$ cat config.mk
export PLATFORM = asap7
export DESIGN_NAME = symbol_packetizer
export DESIGN_NICKNAME = d
export VERILOG_FILES = /design/src/rtl/qpsk_pkg.sv /design/src/rtl/sym_fifo.sv /design/src/rtl/symbol_packetizer.sv
export SDC_FILE = /design/constraint.sdc
export NUM_CORES = 1
export LEC_CHECK = 0
export BUFFER_PORTS_ARGS = -buffer_cell BUFx4_ASAP7_75t_R
export CORE_ASPECT_RATIO = 0.7
export CORE_MARGIN = 1.5
export CORE_UTILIZATION = 40
export CORNER = TC
export CTS_BUF_LIST = BUFx8_ASAP7_75t_R BUFx16f_ASAP7_75t_R
export CTS_CLUSTER_DIAMETER = 20
export DETAILED_ROUTE_END_ITERATION = 8
export PLACE_DENSITY = 0.61
export SLEW_MARGIN = 0
export SYNTH_ARGS = -nofsm -noshare
export SYNTH_HDL_FRONTEND = slang
export SYNTH_SLANG_ARGS = --single-unit
$ cat constraint.sdc
# times in ps, capacitances in fF
create_clock -name ce_clk -period 1140 [get_ports ce_clk]
set_clock_uncertainty 15 [all_clocks]
set_input_delay 57 -clock ce_clk [delete_from_list [all_inputs] [get_ports ce_clk]]
set_output_delay 57 -clock ce_clk [all_outputs]
set_load 1 [all_outputs]
$ cat src/rtl/qpsk_pkg.sv
// Shared definitions for the QPSK receive path: mode encodings and default sizes.
package qpsk_pkg;

  typedef enum logic [1:0] {
    MODE_PASS   = 2'd0,
    MODE_STROBE = 2'd1,
    MODE_KEEP_N = 2'd2,
    MODE_RSVD   = 2'd3
  } mode_e;

  localparam int DEF_WIDTH   = 32;
  localparam int DEF_FIFO_AW = 5;
  localparam int DEF_LEN_W   = 12;

  // The reserved encoding behaves exactly like strobe-select.
  function automatic mode_e norm_mode(input logic [1:0] m);
    return (m == MODE_RSVD) ? MODE_STROBE : mode_e'(m);
  endfunction

endpackage

$ cat src/rtl/sym_fifo.sv
// Synchronous FIFO with occupancy output; a pop frees a slot for a same-cycle push when full.
module sym_fifo #(
  parameter int DW = 33,
  parameter int AW = 5
) (
  input  logic          i_clk,
  input  logic          i_rst_n,
  input  logic          i_clear,
  input  logic          i_push,
  input  logic [DW-1:0] i_data,
  input  logic          i_pop,
  output logic [DW-1:0] o_data,
  output logic          o_empty,
  output logic          o_full,
  output logic [AW:0]   o_level
);

  localparam logic [AW:0] DEPTH = {1'b1, {AW{1'b0}}};

  logic [DW-1:0] r_mem [2**AW];
  logic [AW:0]   r_wr;
  logic [AW:0]   r_rd;
  logic          w_push;
  logic          w_pop;

  assign o_level = r_wr - r_rd;
  assign o_empty = (o_level == '0);
  assign o_full  = (o_level == DEPTH);
  assign w_pop   = i_pop & ~o_empty;
  assign w_push  = i_push & (~o_full | w_pop);
  // Head is zeroed when empty so nothing stale is visible on the output bus.
  assign o_data  = o_empty ? '0 : r_mem[r_rd[AW-1:0]];

  always_ff @(posedge i_clk or negedge i_rst_n) begin
    if (!i_rst_n) begin
      r_wr <= '0;
      r_rd <= '0;
    end else if (i_clear) begin
      r_wr <= '0;
      r_rd <= '0;
    end else begin
      if (w_push) r_wr <= r_wr + 1'b1;
      if (w_pop)  r_rd <= r_rd + 1'b1;
    end
  end

  always_ff @(posedge i_clk) begin
    if (w_push && !i_clear) r_mem[r_wr[AW-1:0]] <= i_data;
  end

endmodule

$ cat src/rtl/symbol_packetizer.sv
// Selects symbols from an I/Q sample stream (pass, strobe, keep-one-in-n) and frames them
// into fixed-length packets through an output FIFO.
module symbol_packetizer
  import qpsk_pkg::*;
#(
  parameter int WIDTH   = DEF_WIDTH,
  parameter int FIFO_AW = DEF_FIFO_AW,
  parameter int LEN_W   = DEF_LEN_W
) (
  input  logic               ce_clk,
  input  logic               ce_rst_n,
  input  logic               clear,
  input  logic [1:0]         mode,
  input  logic [15:0]        n,
  input  logic [LEN_W-1:0]   pkt_len,
  input  logic               sym_strobe,
  input  logic [WIDTH-1:0]   i_tdata,
  input  logic               i_tvalid,
  output logic               i_tready,
  input  logic               i_tlast,
  output logic [WIDTH-1:0]   o_tdata,
  output logic               o_tvalid,
  input  logic               o_tready,
  output logic               o_tlast,
  output logic [15:0]        drop_cnt,
  output logic [FIFO_AW:0]   fifo_level
);

  logic             r_run;
  logic             r_load;
  logic [1:0]       r_mode;
  logic             r_pend;
  logic [15:0]      r_dcnt;
  logic [15:0]      r_n;
  logic [LEN_W-1:0] r_scnt;
  logic [LEN_W-1:0] r_len;
  logic [15:0]      r_drop;

  mode_e            w_mode;
  logic             w_mode_chg;
  logic [15:0]      w_n_in;
  logic [LEN_W-1:0] w_len_in;
  logic [15:0]      w_n_cur;
  logic [LEN_W-1:0] w_len_cur;
  logic             w_pend_cur;
  logic [15:0]      w_dcnt_cur;
  logic             w_full;
  logic             w_empty;
  logic             w_acc;
  logic             w_pop;
  logic             w_sel;
  logic             w_room;
  logic             w_push;
  logic             w_drop;
  logic             w_cnt_end;
  logic             w_last;
  logic             w_wrap;
  logic [WIDTH:0]   w_head;

  assign w_mode     = norm_mode(mode);
  assign w_mode_chg = (mode != r_mode);
  assign w_n_in     = (n == 16'd0) ? 16'd1 : n;
  assign w_len_in   = (pkt_len == '0) ? LEN_W'(1) : pkt_len;
  // Live n/pkt_len are used only on the cycle they are (re)loaded; otherwise the held copy.
  assign w_n_cur    = (r_load || w_mode_chg) ? w_n_in : r_n;
  assign w_len_cur  = r_load ? w_len_in : r_len;
  assign w_pend_cur = r_pend & ~w_mode_chg;
  assign w_dcnt_cur = w_mode_chg ? 16'd0 : r_dcnt;

  assign i_tready = r_run & ((w_mode != MODE_PASS) | ~w_full);
  assign w_acc    = i_tvalid & i_tready;
  assign w_pop    = ~w_empty & o_tready;

  always_comb begin
    w_sel = 1'b0;
    case (w_mode)
      MODE_PASS:   w_sel = w_acc;
      MODE_STROBE: w_sel = w_acc & (sym_strobe | w_pend_cur);
      MODE_KEEP_N: w_sel = w_acc & (w_dcnt_cur == (w_n_cur - 16'd1));
      default:     w_sel = 1'b0;
    endcase
  end

  assign w_room    = ~w_full | w_pop;
  assign w_push    = w_sel & w_room & ~clear;
  assign w_drop    = w_sel & ~w_room;
  assign w_cnt_end = (r_scnt == (w_len_cur - LEN_W'(1)));
  assign w_last    = (w_mode == MODE_PASS) ? i_tlast : w_cnt_end;
  assign w_wrap    = w_push & (w_last | w_cnt_end);

  always_ff @(posedge ce_clk or negedge ce_rst_n) begin
    if (!ce_rst_n) begin
      r_run  <= 1'b0;
      r_load <= 1'b1;
      r_mode <= MODE_PASS;
      r_pend <= 1'b0;
      r_dcnt <= '0;
      r_n    <= 16'd1;
      r_scnt <= '0;
      r_len  <= LEN_W'(1);
      r_drop <= '0;
    end else begin
      r_run  <= 1'b1;
      r_mode <= mode;
      if (clear) begin
        r_load <= 1'b1;
        r_pend <= 1'b0;
        r_dcnt <= '0;
        r_scnt <= '0;
        r_drop <= '0;
      end else begin
        r_load <= 1'b0;
        if (r_load) r_len <= w_len_in;
        if (r_load || w_mode_chg) r_n <= w_n_in;

        // A strobe with no accepted beat arms the flag; repeated strobes just keep it set.
        if (w_mode == MODE_STROBE) begin
          if (w_sel)           r_pend <= 1'b0;
          else if (sym_strobe) r_pend <= 1'b1;
          else                 r_pend <= w_pend_cur;
        end else begin
          r_pend <= 1'b0;
        end

        // A dropped selection holds the count so the next beat is retried.
        if (w_mode == MODE_KEEP_N) begin
          if (w_push) begin
            r_dcnt <= '0;
            r_n    <= w_n_in;
          end else if (w_acc && !w_sel) begin
            r_dcnt <= w_dcnt_cur + 16'd1;
          end else begin
            r_dcnt <= w_dcnt_cur;
          end
        end else begin
          r_dcnt <= '0;
        end

        if (w_push) begin
          if (w_wrap) begin
            r_scnt <= '0;
            r_len  <= w_len_in;
          end else begin
            r_scnt <= r_scnt + LEN_W'(1);
          end
        end

        if (w_drop && (r_drop != 16'hFFFF)) r_drop <= r_drop + 16'd1;
      end
    end
  end

  sym_fifo #(
    .DW (WIDTH + 1),
    .AW (FIFO_AW)
  ) u_fifo (
    .i_clk   (ce_clk),
    .i_rst_n (ce_rst_n),
    .i_clear (clear),
    .i_push  (w_push),
    .i_data  ({w_last, i_tdata}),
    .i_pop   (w_pop),
    .o_data  (w_head),
    .o_empty (w_empty),
    .o_full  (w_full),
    .o_level (fifo_level)
  );

  assign o_tvalid = ~w_empty;
  assign o_tdata  = w_head[WIDTH-1:0];
  assign o_tlast  = w_head[WIDTH];
  assign drop_cnt = r_drop;

endmodule

==> results of run 1 <==
==> critical path, cell delays in order (launching register included) <==
cell	delay [ps]
DFFASRHQNx1	60
BUFx3	85
BUFx3	101
BUFx3	122
BUFx10	71
BUFx24	58
BUFx3	90
NAND2x1	18
OA211x2	41
OR3x1	31
AND3x1	20
OR3x1	29
AND3x1	24
BUFx4	32
==> what timing repair did <==
| item | in CTS | in global routing |
|---|---|---|
| gates resized for setup | 0 | 0 |
| hold buffers | 110 | 0 |
| endpoints found under the hold margin | 948 | 0 |
==> flip-flops by register name, summed over array words and instances, names as in the netlist <==
signal / cells
r_load: 1
r_run: 1
u_fifo.r_rd: 6
r_scnt: 12
drop_cnt: 16
u_fifo.r_wr: 6
u_fifo.r_mem: 1056
r_n: 16
r_len: 12
r_dcnt: 16
r_mode: 2
r_pend: 1
==> worst min-delay path by stage <==
| stage | end | slack, ps | depth (start not counted) |
|---|---|---|---|
| 6_report | u_fifo.r_mem[28][19] | 17 | 3 |
| 5_1_grt | u_fifo.r_mem[31][31] | 8 | 3 |
| 4_1_cts | u_fifo.r_mem[20][4] | 0.3 | 3 |
| 3_5_place_dp | u_fifo.r_mem[13][32] | 37 | 1 |
| 3_3_place_gp | u_fifo.r_mem[29][9] | 37 | 1 |
| 2_1_floorplan | r_len[0] | 15 | 0 |
==> report_power, final <==
group	internal (mW)	switching (mW)
Combinational	0.439	0.447
Clock	0.422	0.441
Sequential	1.21	0.0248
==> synthesized netlist by cell type (8+ instances only) <==
library cell,instances,area [µm²]
OAI21x1,145,16.9
XNOR2x2,26,4.17
AOI21x1,22,2.57
OR4x1,34,3.47
OA31x2,8,1.75
BUFx3,96,8.40
AND3x1,205,17.9
AND2x2,47,4.11
OA21x2,701,71.5
DFFHQNx1,1056,308
OR3x1,388,33.9
AOI211x1,8,1.40
DFFASRHQNx1,89,33.7
OR2x2,25,2.19
NAND2x1,1371,120
BUFx2,473,34.5
INVx1,620,27.1
AND4x1,25,2.55
BUFx6f,27,3.94
NOR2x1,299,26.2
AO21x1,349,30.5
OA211x2,558,65.1
XOR2x2,15,2.41
==> kinds of logic (layout without fill, tap and decap cells) <==
group	count (synthesis)	after routing	synth area share, %
and+or+nand+nor	2417	2417	25.7
DFF	1145	1145	41.0
AOI/OAI and AO/OA	1821	1821	23.4
buffers and inverters	1222	1054	8.96
other	1	90	0.00525
xor gates and xnor gates	43	43	0.832
adders and majority gates	4	4	0.0981
==> metal layers <==
metal  wire [µm]  vias up
M1             -    21600
M2          8580    32500
M3          8590     2887
M4          1640      242
M5           325        0
M6             0        0
M7             0        -
==> stage by stage <==
stage	std cells	hold slack, ps	setup slack, ps
after floorplan	6742	15.3	427
after global placement	6775	36.8	216
after detailed placement	6777	37.1	216
after CTS	6994	0.254	95.9
after global routing	6996	8.11	21.7
final	6996	17.4	45.3
==> cell type report <==
type                            count  area share [%]
Timing Repair Buffer              327            3.74
Inverter                          620            3.17
Clock inverter                     36           0.490
Multi-Input combinational cell   4285            48.4
Tie cell                           90           0.458
Clock buffer                       71            2.53
Sequential cell                  1145            39.8
Tap cell                          422            1.43
==> impl_results.md, run 1 <==
- Synth cell types: 42
- Register area share after synthesis: between 40% and 50%
- Critical Path Source Type: flip-flop
- Design area: between 800 and 900 µm²
- Avg Vias per Cell: approximately 8.2
- Crit-path max FO: between 80 and 90
- Slew HR: approximately 4.3%
- TritonCTS Buffers: a little under 60
- Reg2Reg Depth: 12
- Dominant synthesized flop cell: DFFHQNx1
- Tcrit/Tclk final: between 90% and 100%
- Area Overhead vs Synth: 3.23%
- Max-Cap Viols: 0
- FP Rows: 140
- FF/Latch Area: 342 µm²
- Die W: ~58 µm
- CTS Buffer Depth: 3
- Die H: a little over 40 µm
- Grt peak-use layer: M2
- Synth async-reset ratio: slightly below 8%
- Register bit total from synthesis: between 1k and 1.5k
- Global-route wire length before repair: between 20 and 30 mm
- Grt M3 use: about 18%
- Cell count after synthesis: ~6.7k
- Final core occ: around two fifths
- Drt pass-1 iters: 6
- CP Launch Point: u_fifo.r_rd[0]
- Leakage: roughly 850 nW
- Final WL: 19.1 mm
- Multi-input combinational cell area: between 400 and 500 µm²
- Layout Nets: ~6.6k
- Mean Syn Cell Area: roughly 0.13 µm²
- Status: completed
- Measured slew at the worst slew-check pin: ~310 ps
- Min Clock Period, post-route: between 1000 and 1500 ps
- CTS root buf: BUFx16f
- Reg2reg end: u_fifo.r_mem[5][22]
- Routed vias: roughly 57k
- Num ports: about 130
- RSZ-0062 raised after global routing: no
- Core region area: 0.00206 mm²
- # port buffers: between 100 and 150
- Worst min path class: primary input to flip-flop
- CP arrival: a little over 1000 ps
- Starting DRT DRC Count: about 1.1k
- Reg2reg start: r_mode[0]
- Full die area: roughly 0.0024 mm²
- Worst vdd ir: ~2.7 mV
- Critical path capture point type: primary output
- Via count of the first global-routing pass: 48.6k
- Synth warn: 1
- Clock slew at reported path FFs: 18 ps
- CP endpoint: o_tdata[9]
- Commonest non-fill, non-tap cell in the layout: NAND2x1
- Max Clk Rate: ~910 MHz
- CTS tree: built
- Fillers: just under 10k
- Clock Sinks: between 1k and 1.5k
- Detail Route Antenna Nets: 0
- PD cells: about 3500 mW/mm²
- M4 usage: approximately 1.6%
- Count of pins over their slew limit: 0
- Ant. Diodes: 0
- Final HPWL DP: 10.7 mm
- Power, Total: about 3 mW
- Initial Util: 40.4%
- Flop-to-flop setup slack: 251 ps
- Worst Setup Path Type: flip-flop to primary output
- Sum Neg Setup Slack: 0 ps
- Setup Fix Bufs, Post-CTS: 0
- Commonest cells after routing, fill and taps aside: NAND2x1, DFFHQNx1, OA21x2
- Total congestion overflow: 0
- Clock Latency Late Sink: approximately 100 ps
- M2 GRT Util: about 25%
- GRT Total Usage: roughly a tenth
- Share of cells above drive strength 1: between 20% and 30%
- DR DRC count: 0
- Worst min-delay path startpoint: i_tdata[19]
- DR WL/cell: 2.73 µm
- Largest net degree at the start of global routing: around 160
- Placed cell areas: 825 µm²
- H-tree depth: 2
- Final hold vios: 0
- Worst EP required: between 1000 and 1500 ps
- Final setup viols: 0
- Netlist Area Pre-Place: around 830 µm²
- RePlAce Congestion: about 0.56
(Power assumes the default switching activity.)
==> run 2: changes to the inputs <==
--- a/config.mk
+++ b/config.mk
@@ -6,7 +6,7 @@
 export NUM_CORES = 1
 export LEC_CHECK = 0
 export BUFFER_PORTS_ARGS = -buffer_cell BUFx4_ASAP7_75t_R
-export CORE_ASPECT_RATIO = 0.7
+export CORE_ASPECT_RATIO = 1.2
 export CORE_MARGIN = 1.5
 export CORE_UTILIZATION = 40
 export CORNER = TC
==> run 2 against run 1 <==
Flip-flop and latch count did not move; clock power rose by 7.4%; die area fell by 0.14%; via count fell by 1.2%; fmax rose by 18%; critical path depth rose by 4; worst setup slack improved by 170 ps; critical endpoint is now u_fifo.r_mem[1][16]; core utilization fell by 0.19 points.
==> impl_results.md, run 2 (synthesized netlist as in run 1, its figures left out) <==
- Fillers: about 9.9k
- Wl on M2: roughly 7.8 mm
- Avg Vias per Cell: about 8.1
- Drt pass-1 iters: 5
- WL M4: around 1.5 mm
- Slew HR: under 10%
- Area Overhead vs Synth: 3.21%
- CP arrival: 986 ps
- Min Clock Period, post-route: ~930 ps
- Status: completed
- Die W: about 45 µm
- DR DRC count: 0
- Worst EP required: 1198 ps
- RePlAce Congestion: 0.551
- M3 routed WL: between 9 and 10 mm
- Leakage: 852 nW
- Count of pins over their slew limit: 0
- Worst vdd ir: about 2.1 mV
- Max reg flops: 1056
- Critical Path Source Type: flip-flop
- Clock slew at reported path FFs: around 19 ps
- Final WL: slightly below 20 mm
- Power, Total: approximately 3.0 mW
- Crit-path max FO: 29
- H-tree depth: 3
- Final hold vios: 0
- CTS root buf: BUFx16f
- Final Hold Slack: between 15 and 20 ps
- Final HPWL DP: approximately 11 mm
- Detail Route Antenna Nets: 0
- Clock Sinks: between 1k and 1.5k
- Initial Util: 40.3%
- Global-route wire length before repair: approximately 29 mm
- Final setup viols: 0
- # port buffers: around 130
- CTS resizes: 0
- Share of cells above drive strength 1: approximately 27%
- Worst Setup Path Type: flip-flop to flip-flop
- Clock Latency Late Sink: 92 ps
- Total congestion overflow: 0
- Layout Nets: 6573
- Final core occ: about two fifths
- Commonest non-fill, non-tap cell in the layout: NAND2x1
- Num ports: ~130
- TritonCTS Buffers: between 60 and 70
- PD cells: 3540 mW/mm²
- DR WL/cell: approximately 2.8 µm
- Core region area: approximately 0.0021 mm²
- RSZ-0062 raised after global routing: no
- FP Rows: around 180
- Design area: 859 µm²
- Largest net degree at the start of global routing: 182
- Routed vias: around 57k
- Worst min path class: primary input to flip-flop
- Critical path capture point type: flip-flop
- Tcrit/Tclk final: about four fifths
- CTS Buffer Depth: 3
- Placed cell areas: between 800 and 900 µm²
- Measured slew at the worst slew-check pin: roughly 300 ps
- Max-Cap Viols: 0
- Via count of the first global-routing pass: ~50k
- Starting DRT DRC Count: 1027
- Commonest cells after routing, fill and taps aside: NAND2x1, DFFHQNx1, OA21x2
- Sum Neg Setup Slack: 0 ps
- Full die area: around 0.0024 mm²
- Ant. Diodes: 0
- CTS tree: built
- Max Clk Rate: 1080 MHz
- Die H: about 53 µm
- GRT Total Usage: under 10%
-- run 2: cell count changes in the layout (fill, tap and decap cells not counted), moves of 4 or more --
cell,before,now
BUFx6f,33,19
INVx5,2,7
BUFx8,7,11
INVx3,10,5
BUFx16f,64,73
BUFx3,51,65
BUFx2,110,77
-- run 2: cell type report --
| class | count | area [µm²] | share of cell area (%) |
|---|---|---|---|
| tie | 90 | 3.94 | 0.458 |
| multi-input combinational | 4285 | 416 | 48.4 |
| clock buffer | 84 | 25.3 | 2.95 |
| clock inverter | 33 | 2.68 | 0.312 |
| timing repair buffer | 292 | 28.8 | 3.35 |
| inverter | 620 | 27.3 | 3.17 |
| tap | 461 | 13.4 | 1.56 |
| sequential | 1145 | 342 | 39.8 |
-- run 2: worst paths after layout --
path | start | end | slack, ps | cells after the start
min reg2reg | u_fifo.r_mem[17][27] | u_fifo.r_mem[17][27] | 37 | 1
max in group asynchronous | ce_rst_n | r_len[10] | 976 | 4
min in group asynchronous | ce_rst_n | r_pend | 18 | 3
min | i_tdata[19] | u_fifo.r_mem[18][19] | 15 | 2
max | u_fifo.r_wr[1] | u_fifo.r_mem[1][16] | 212 | 17
max reg2reg | u_fifo.r_wr[1] | u_fifo.r_mem[1][16] | 212 | 17
-- run 2: worst max-delay path, stage by stage, from the launching register on --
cell and delay (ps):
DFFASRHQNx1 88, INVx1 43, FAx1 30, INVx1 20, FAx1 25, FAx1 38, FAx1 54, INVx1 17
OR5x1 47, OR2x2 33, OA21x2 29, AND2x2 26, AND2x2 22, OA211x2 39, AOI22x1 100, OR4x1 140
BUFx3 71, OA21x2 37
-- run 2: where the power goes --
group          switching (mW)  leakage [nW]  internal, mW  total [mW]
Combinational           0.449           572         0.434       0.884
Clock                   0.442          42.7         0.484       0.926
Sequential             0.0254           238          1.21        1.23
-- run 2: timing repair --
item	in CTS	in global routing
hold endpoints to repair	335	0
hold buffers	77	0
setup buffers	0	0
-- run 2: through the flow --
step | instances | setup WS [ps]
6_report | 7010 | 212
5_1_grt | 7010 | 194
4_1_cts | 7007 | 232
3_5_place_dp | 6813 | 235
3_3_place_gp | 6813 | 230
2_1_floorplan | 6742 | 427
-- run 2: per-layer routing --
layer  vias up  track usage, %  part of all wire [%]
M1       21600               -                     -
M2       32400            22.4                    40
M3        2461            20.5                    51
M4         157            1.66                   7.8
M5           0            1.12                   1.2
M6           0               0                     0
M7           -               0                     0
==> run 3: changes to the inputs <==
--- a/config.mk
+++ b/config.mk
@@ -5,6 +5,7 @@
 export SDC_FILE = /design/constraint.sdc
 export NUM_CORES = 1
 export LEC_CHECK = 0
+export ABC_AREA = 1
 export BUFFER_PORTS_ARGS = -buffer_cell BUFx4_ASAP7_75t_R
 export CORE_ASPECT_RATIO = 1.2
 export CORE_MARGIN = 1.5
@@ -13,7 +14,7 @@
 export CTS_BUF_LIST = BUFx8_ASAP7_75t_R BUFx16f_ASAP7_75t_R
 export CTS_CLUSTER_DIAMETER = 20
 export DETAILED_ROUTE_END_ITERATION = 8
-export PLACE_DENSITY = 0.61
+export PLACE_DENSITY = 0.63
 export SLEW_MARGIN = 0
 export SYNTH_ARGS = -nofsm -noshare
 export SYNTH_HDL_FRONTEND = slang
==> constraint.sdc (replaced) <==
# times in ps, capacitances in fF
create_clock -name ce_clk -period 825 [get_ports ce_clk]
set_clock_uncertainty 15 [all_clocks]
set_input_delay 41.25 -clock ce_clk [delete_from_list [all_inputs] [get_ports ce_clk]]
set_output_delay 41.25 -clock ce_clk [all_outputs]
set_load 1 [all_outputs]
==> run 3 against run 2 <==
The flow now finishes with violations (max-slew violations); flip-flop and latch count stayed put; clock power rose by 38%; core utilization decreased by 0.47 points; count of clock-buffer cells in the layout down 6; hold slack better by 4.3 ps; final cell count increased by 23%; via count rose by 28%; critical path type unchanged; largest cell class unchanged; highest routed layer unchanged.
==> impl_results.md, run 3 <==
- Status: finished, violations left
- Failing checks: max-slew violations
- Crit-path max FO: 26
- Clock slew at reported path FFs: about 17 ps
- Commonest cells after routing, fill and taps aside: INVx1, NOR2x1, AOI21x1
- CTS Buffer Depth: 3
- Cell count after synthesis: 8219
- CP max stage delay: 61 ps
- Register bit total from synthesis: approximately 1.1k
- Design area: 0.00110 mm²
- Netlist Area Pre-Place: ~0.0011 mm²
- Comb pwr share: approximately 20%
- Synth top area share: roughly 29%
- Psw: between 1 and 1.5 mW
- TritonCTS Buffers: 68
- Routed vias: a little over 70k
- Min Clock Period, post-route: roughly 790 ps
- Mean Syn Cell Area: 0.131 µm²
- DR DRC count: 0
- CP arrival: 858 ps
- Layout Cells excl Fill: slightly below 9k
- Critical path capture point type: flip-flop
- Final hold vios: 0
- Register area share after synthesis: between 30% and 40%
- PD cells: between 3000 and 4000 mW/mm²
- Starting DRT DRC Count: approximately 1.2k
- Share of cells above drive strength 1: 20.3%
- RSZ-0062 raised after global routing: no
- Ant. Diodes: 0
- CTS tree: built
- Leakage: a little over 900 nW
- Synth area leaders: DFFHQNx1, NOR3x1, AOI21x1
- DP Cell Count: 8341
- FF/Latch Area: between 300 and 400 µm²
- RePlAce Congestion: roughly 0.55
- Clock power share: roughly 34%
- Largest net degree at the start of global routing: slightly below 200
- Power, Total: around 3.7 mW
- Synth cell types: 43
- Seq pwr share: a little under half
- CTS root buf: BUFx16f
- Clock Latency Late Sink: 97 ps
- Worst min path class: primary input to flip-flop
- Core region area: around 0.0027 mm²
- GRT Total Usage: around a tenth
- Final setup viols: 0
- # port buffers: 125
- Die W: slightly above 50 µm
- Placed cell areas: 0.00105 mm²
- FP Rows: ~210
- Commonest non-fill, non-tap cell in the layout: INVx1
- Die H: approximately 60 µm
- CP max stage cell: DFFASRHQNx1
- Total congestion overflow: 0
- Worst EP required: ~900 ps
- Worst vdd ir: 1.81 mV
- Clock Sinks: ~1.1k
- Dominant synthesized flop cell: DFFHQNx1
- Via count of the first global-routing pass: about 64k
- Multi-input combinational cell area: approximately 600 µm²
- Max-Cap Viols: 0
- Sw Ratio: between 20 and 30%
- Slew HR: -2.65%
- DR WL/cell: 3.12 µm
- Final HPWL DP: approximately 15 mm
- Num ports: between 100 and 150
- Critical Path Source Type: flip-flop
- Commonest cells post-synth: INVx1, NOR2x1, AOI21x1
- Cell Chain, Critical Path: BUFx3 -> INVx2 -> NOR2x2 -> NAND2x1 -> OAI21x1 -> NAND2x2 -> NOR2x2 -> NAND2x2 -> INVx1 -> OAI21x1 -> NAND2x1 -> NAND3x1 -> NOR2x1 -> AOI21x1 -> NOR3x2 -> NAND2x2 -> BUFx10 -> BUFx10 -> NOR3x1 -> NOR2x2
- Count of pins over their slew limit: 35
- Max Clk Rate: approximately 1300 MHz
- Final Hold Slack: 19.7 ps
- Full die area: approximately 0.003 mm²
- Tcrit/Tclk final: 96.3%
- Fillers: 12.4k
- Internal: 2.67 mW
- Detail Route Antenna Nets: 0
- Max reg flops: 1056
- Synth async-reset ratio: 7.77%
- Measured slew at the worst slew-check pin: roughly 330 ps
- Initial Util: between 40% and 50%
- Area leader, netlist: DFFHQNx1
- Worst Setup Path Type: flip-flop to flip-flop
- Layout Nets: around 8.1k
- Sum Neg Setup Slack: 0 ps
- Global-route wire length before repair: a little under 40 mm
- Drt pass-1 iters: 5
- H-tree depth: 3
- Most common cell in the synthesized netlist: INVx1
- Synth warn: 1
- Area Overhead vs Synth: 2.05%
- Final WL: 27.0 mm
- Avg Vias per Cell: roughly 8.4
- Flop-to-flop setup slack: 31 ps
==> run 3: cell types whose count changed after synthesis, moves of 259 or more <==
cell,previous run,this run
NAND2x1,1371,165
AOI21x1,22,1061
NOR3x1,6,956
NOR2x1,299,1157
INVx1,620,1248
OA211x2,558,18
OR3x1,388,11
AO221x1,5,264
==> run 3: timing repair <==
action / CTS / global route
setup endpoints to repair: 0 / 324
setup buffers: 0 / 4
hold endpoints to repair: 899 / 0
hold buffers: 183 / 0
resized for setup: 0 / 5
==> run 3: kinds of logic (layout without fill, tap and decap cells) <==
logic type	Yosys count	in the layout	share of synthesized area, %
buffers and inverters	2072	1892	12.4
adder cells (fa/ha/maj)	4	4	0.0761
other	1	90	0.00408
flip-flops	1145	1145	31.8
AO/OA/AOI/OAI	2385	2385	25.5
AND/OR/NAND/NOR	2553	2553	29.3
XOR/XNOR	59	59	0.883
==> run 3: worst max-delay path: cells and delay by family (launching register included) <==
kind,cells,cell delay (ps)
AO/OA/AOI/OAI,3,87
buffers and inverters,5,182
flip-flops,1,61
AND/OR/NAND/NOR,12,366
==> run 3: per-stage QoR <==
step                      setup WS (ps)  utilization (%)
after global placement             17.3             39.5
after CTS                          6.62             41.0
after global routing              0.352             41.1
after floorplan                     104                -
final                              30.5             41.1
after detailed placement           11.7             39.5
==> run 3: cell type report <==
cell class                      count  area share (%)
Timing Repair Buffer              515            4.65
Sequential cell                  1145            31.2
Multi-Input combinational cell   5001            54.7
Clock buffer                       78            2.19
Tie cell                           90           0.359
Inverter                         1254            5.07
Tap cell                          523            1.39
Clock inverter                     45           0.453
==> run 3: per-layer routing <==
layer	global-route usage (%)	vias up	routed length [µm]
M1	-	26300	-
M2	24.7	41600	10100
M3	22.8	4079	13800
M4	1.92	271	2700
M5	1.06	0	346
M6	0	0	0
M7	0	-	0
==> run 3: final timing paths <==
path                                    from                   to  cells after the start
worst max-delay path                  r_load  u_fifo.r_mem[17][4]                     20
worst min-delay path                 i_tlast  u_fifo.r_mem[0][32]                      6
worst max register to register        r_load  u_fifo.r_mem[17][4]                     20
worst min register to register  drop_cnt[10]         drop_cnt[10]                      1
max in group asynchronous           ce_rst_n             r_len[0]                      5
min in group asynchronous           ce_rst_n           r_dcnt[10]                      5
==> run 3: power groups by stage <==
stage / Combinational (mW) / Clock [mW] / Sequential (mW)
2_1_floorplan: 0.615 / 0 / 1.74
4_1_cts: 0.776 / 1.29 / 1.69
3_3_place_gp: 0.753 / 0 / 1.74
6_report: 0.774 / 1.28 / 1.69
3_5_place_dp: 0.756 / 0 / 1.74
5_1_grt: 0.808 / 1.34 / 1.69
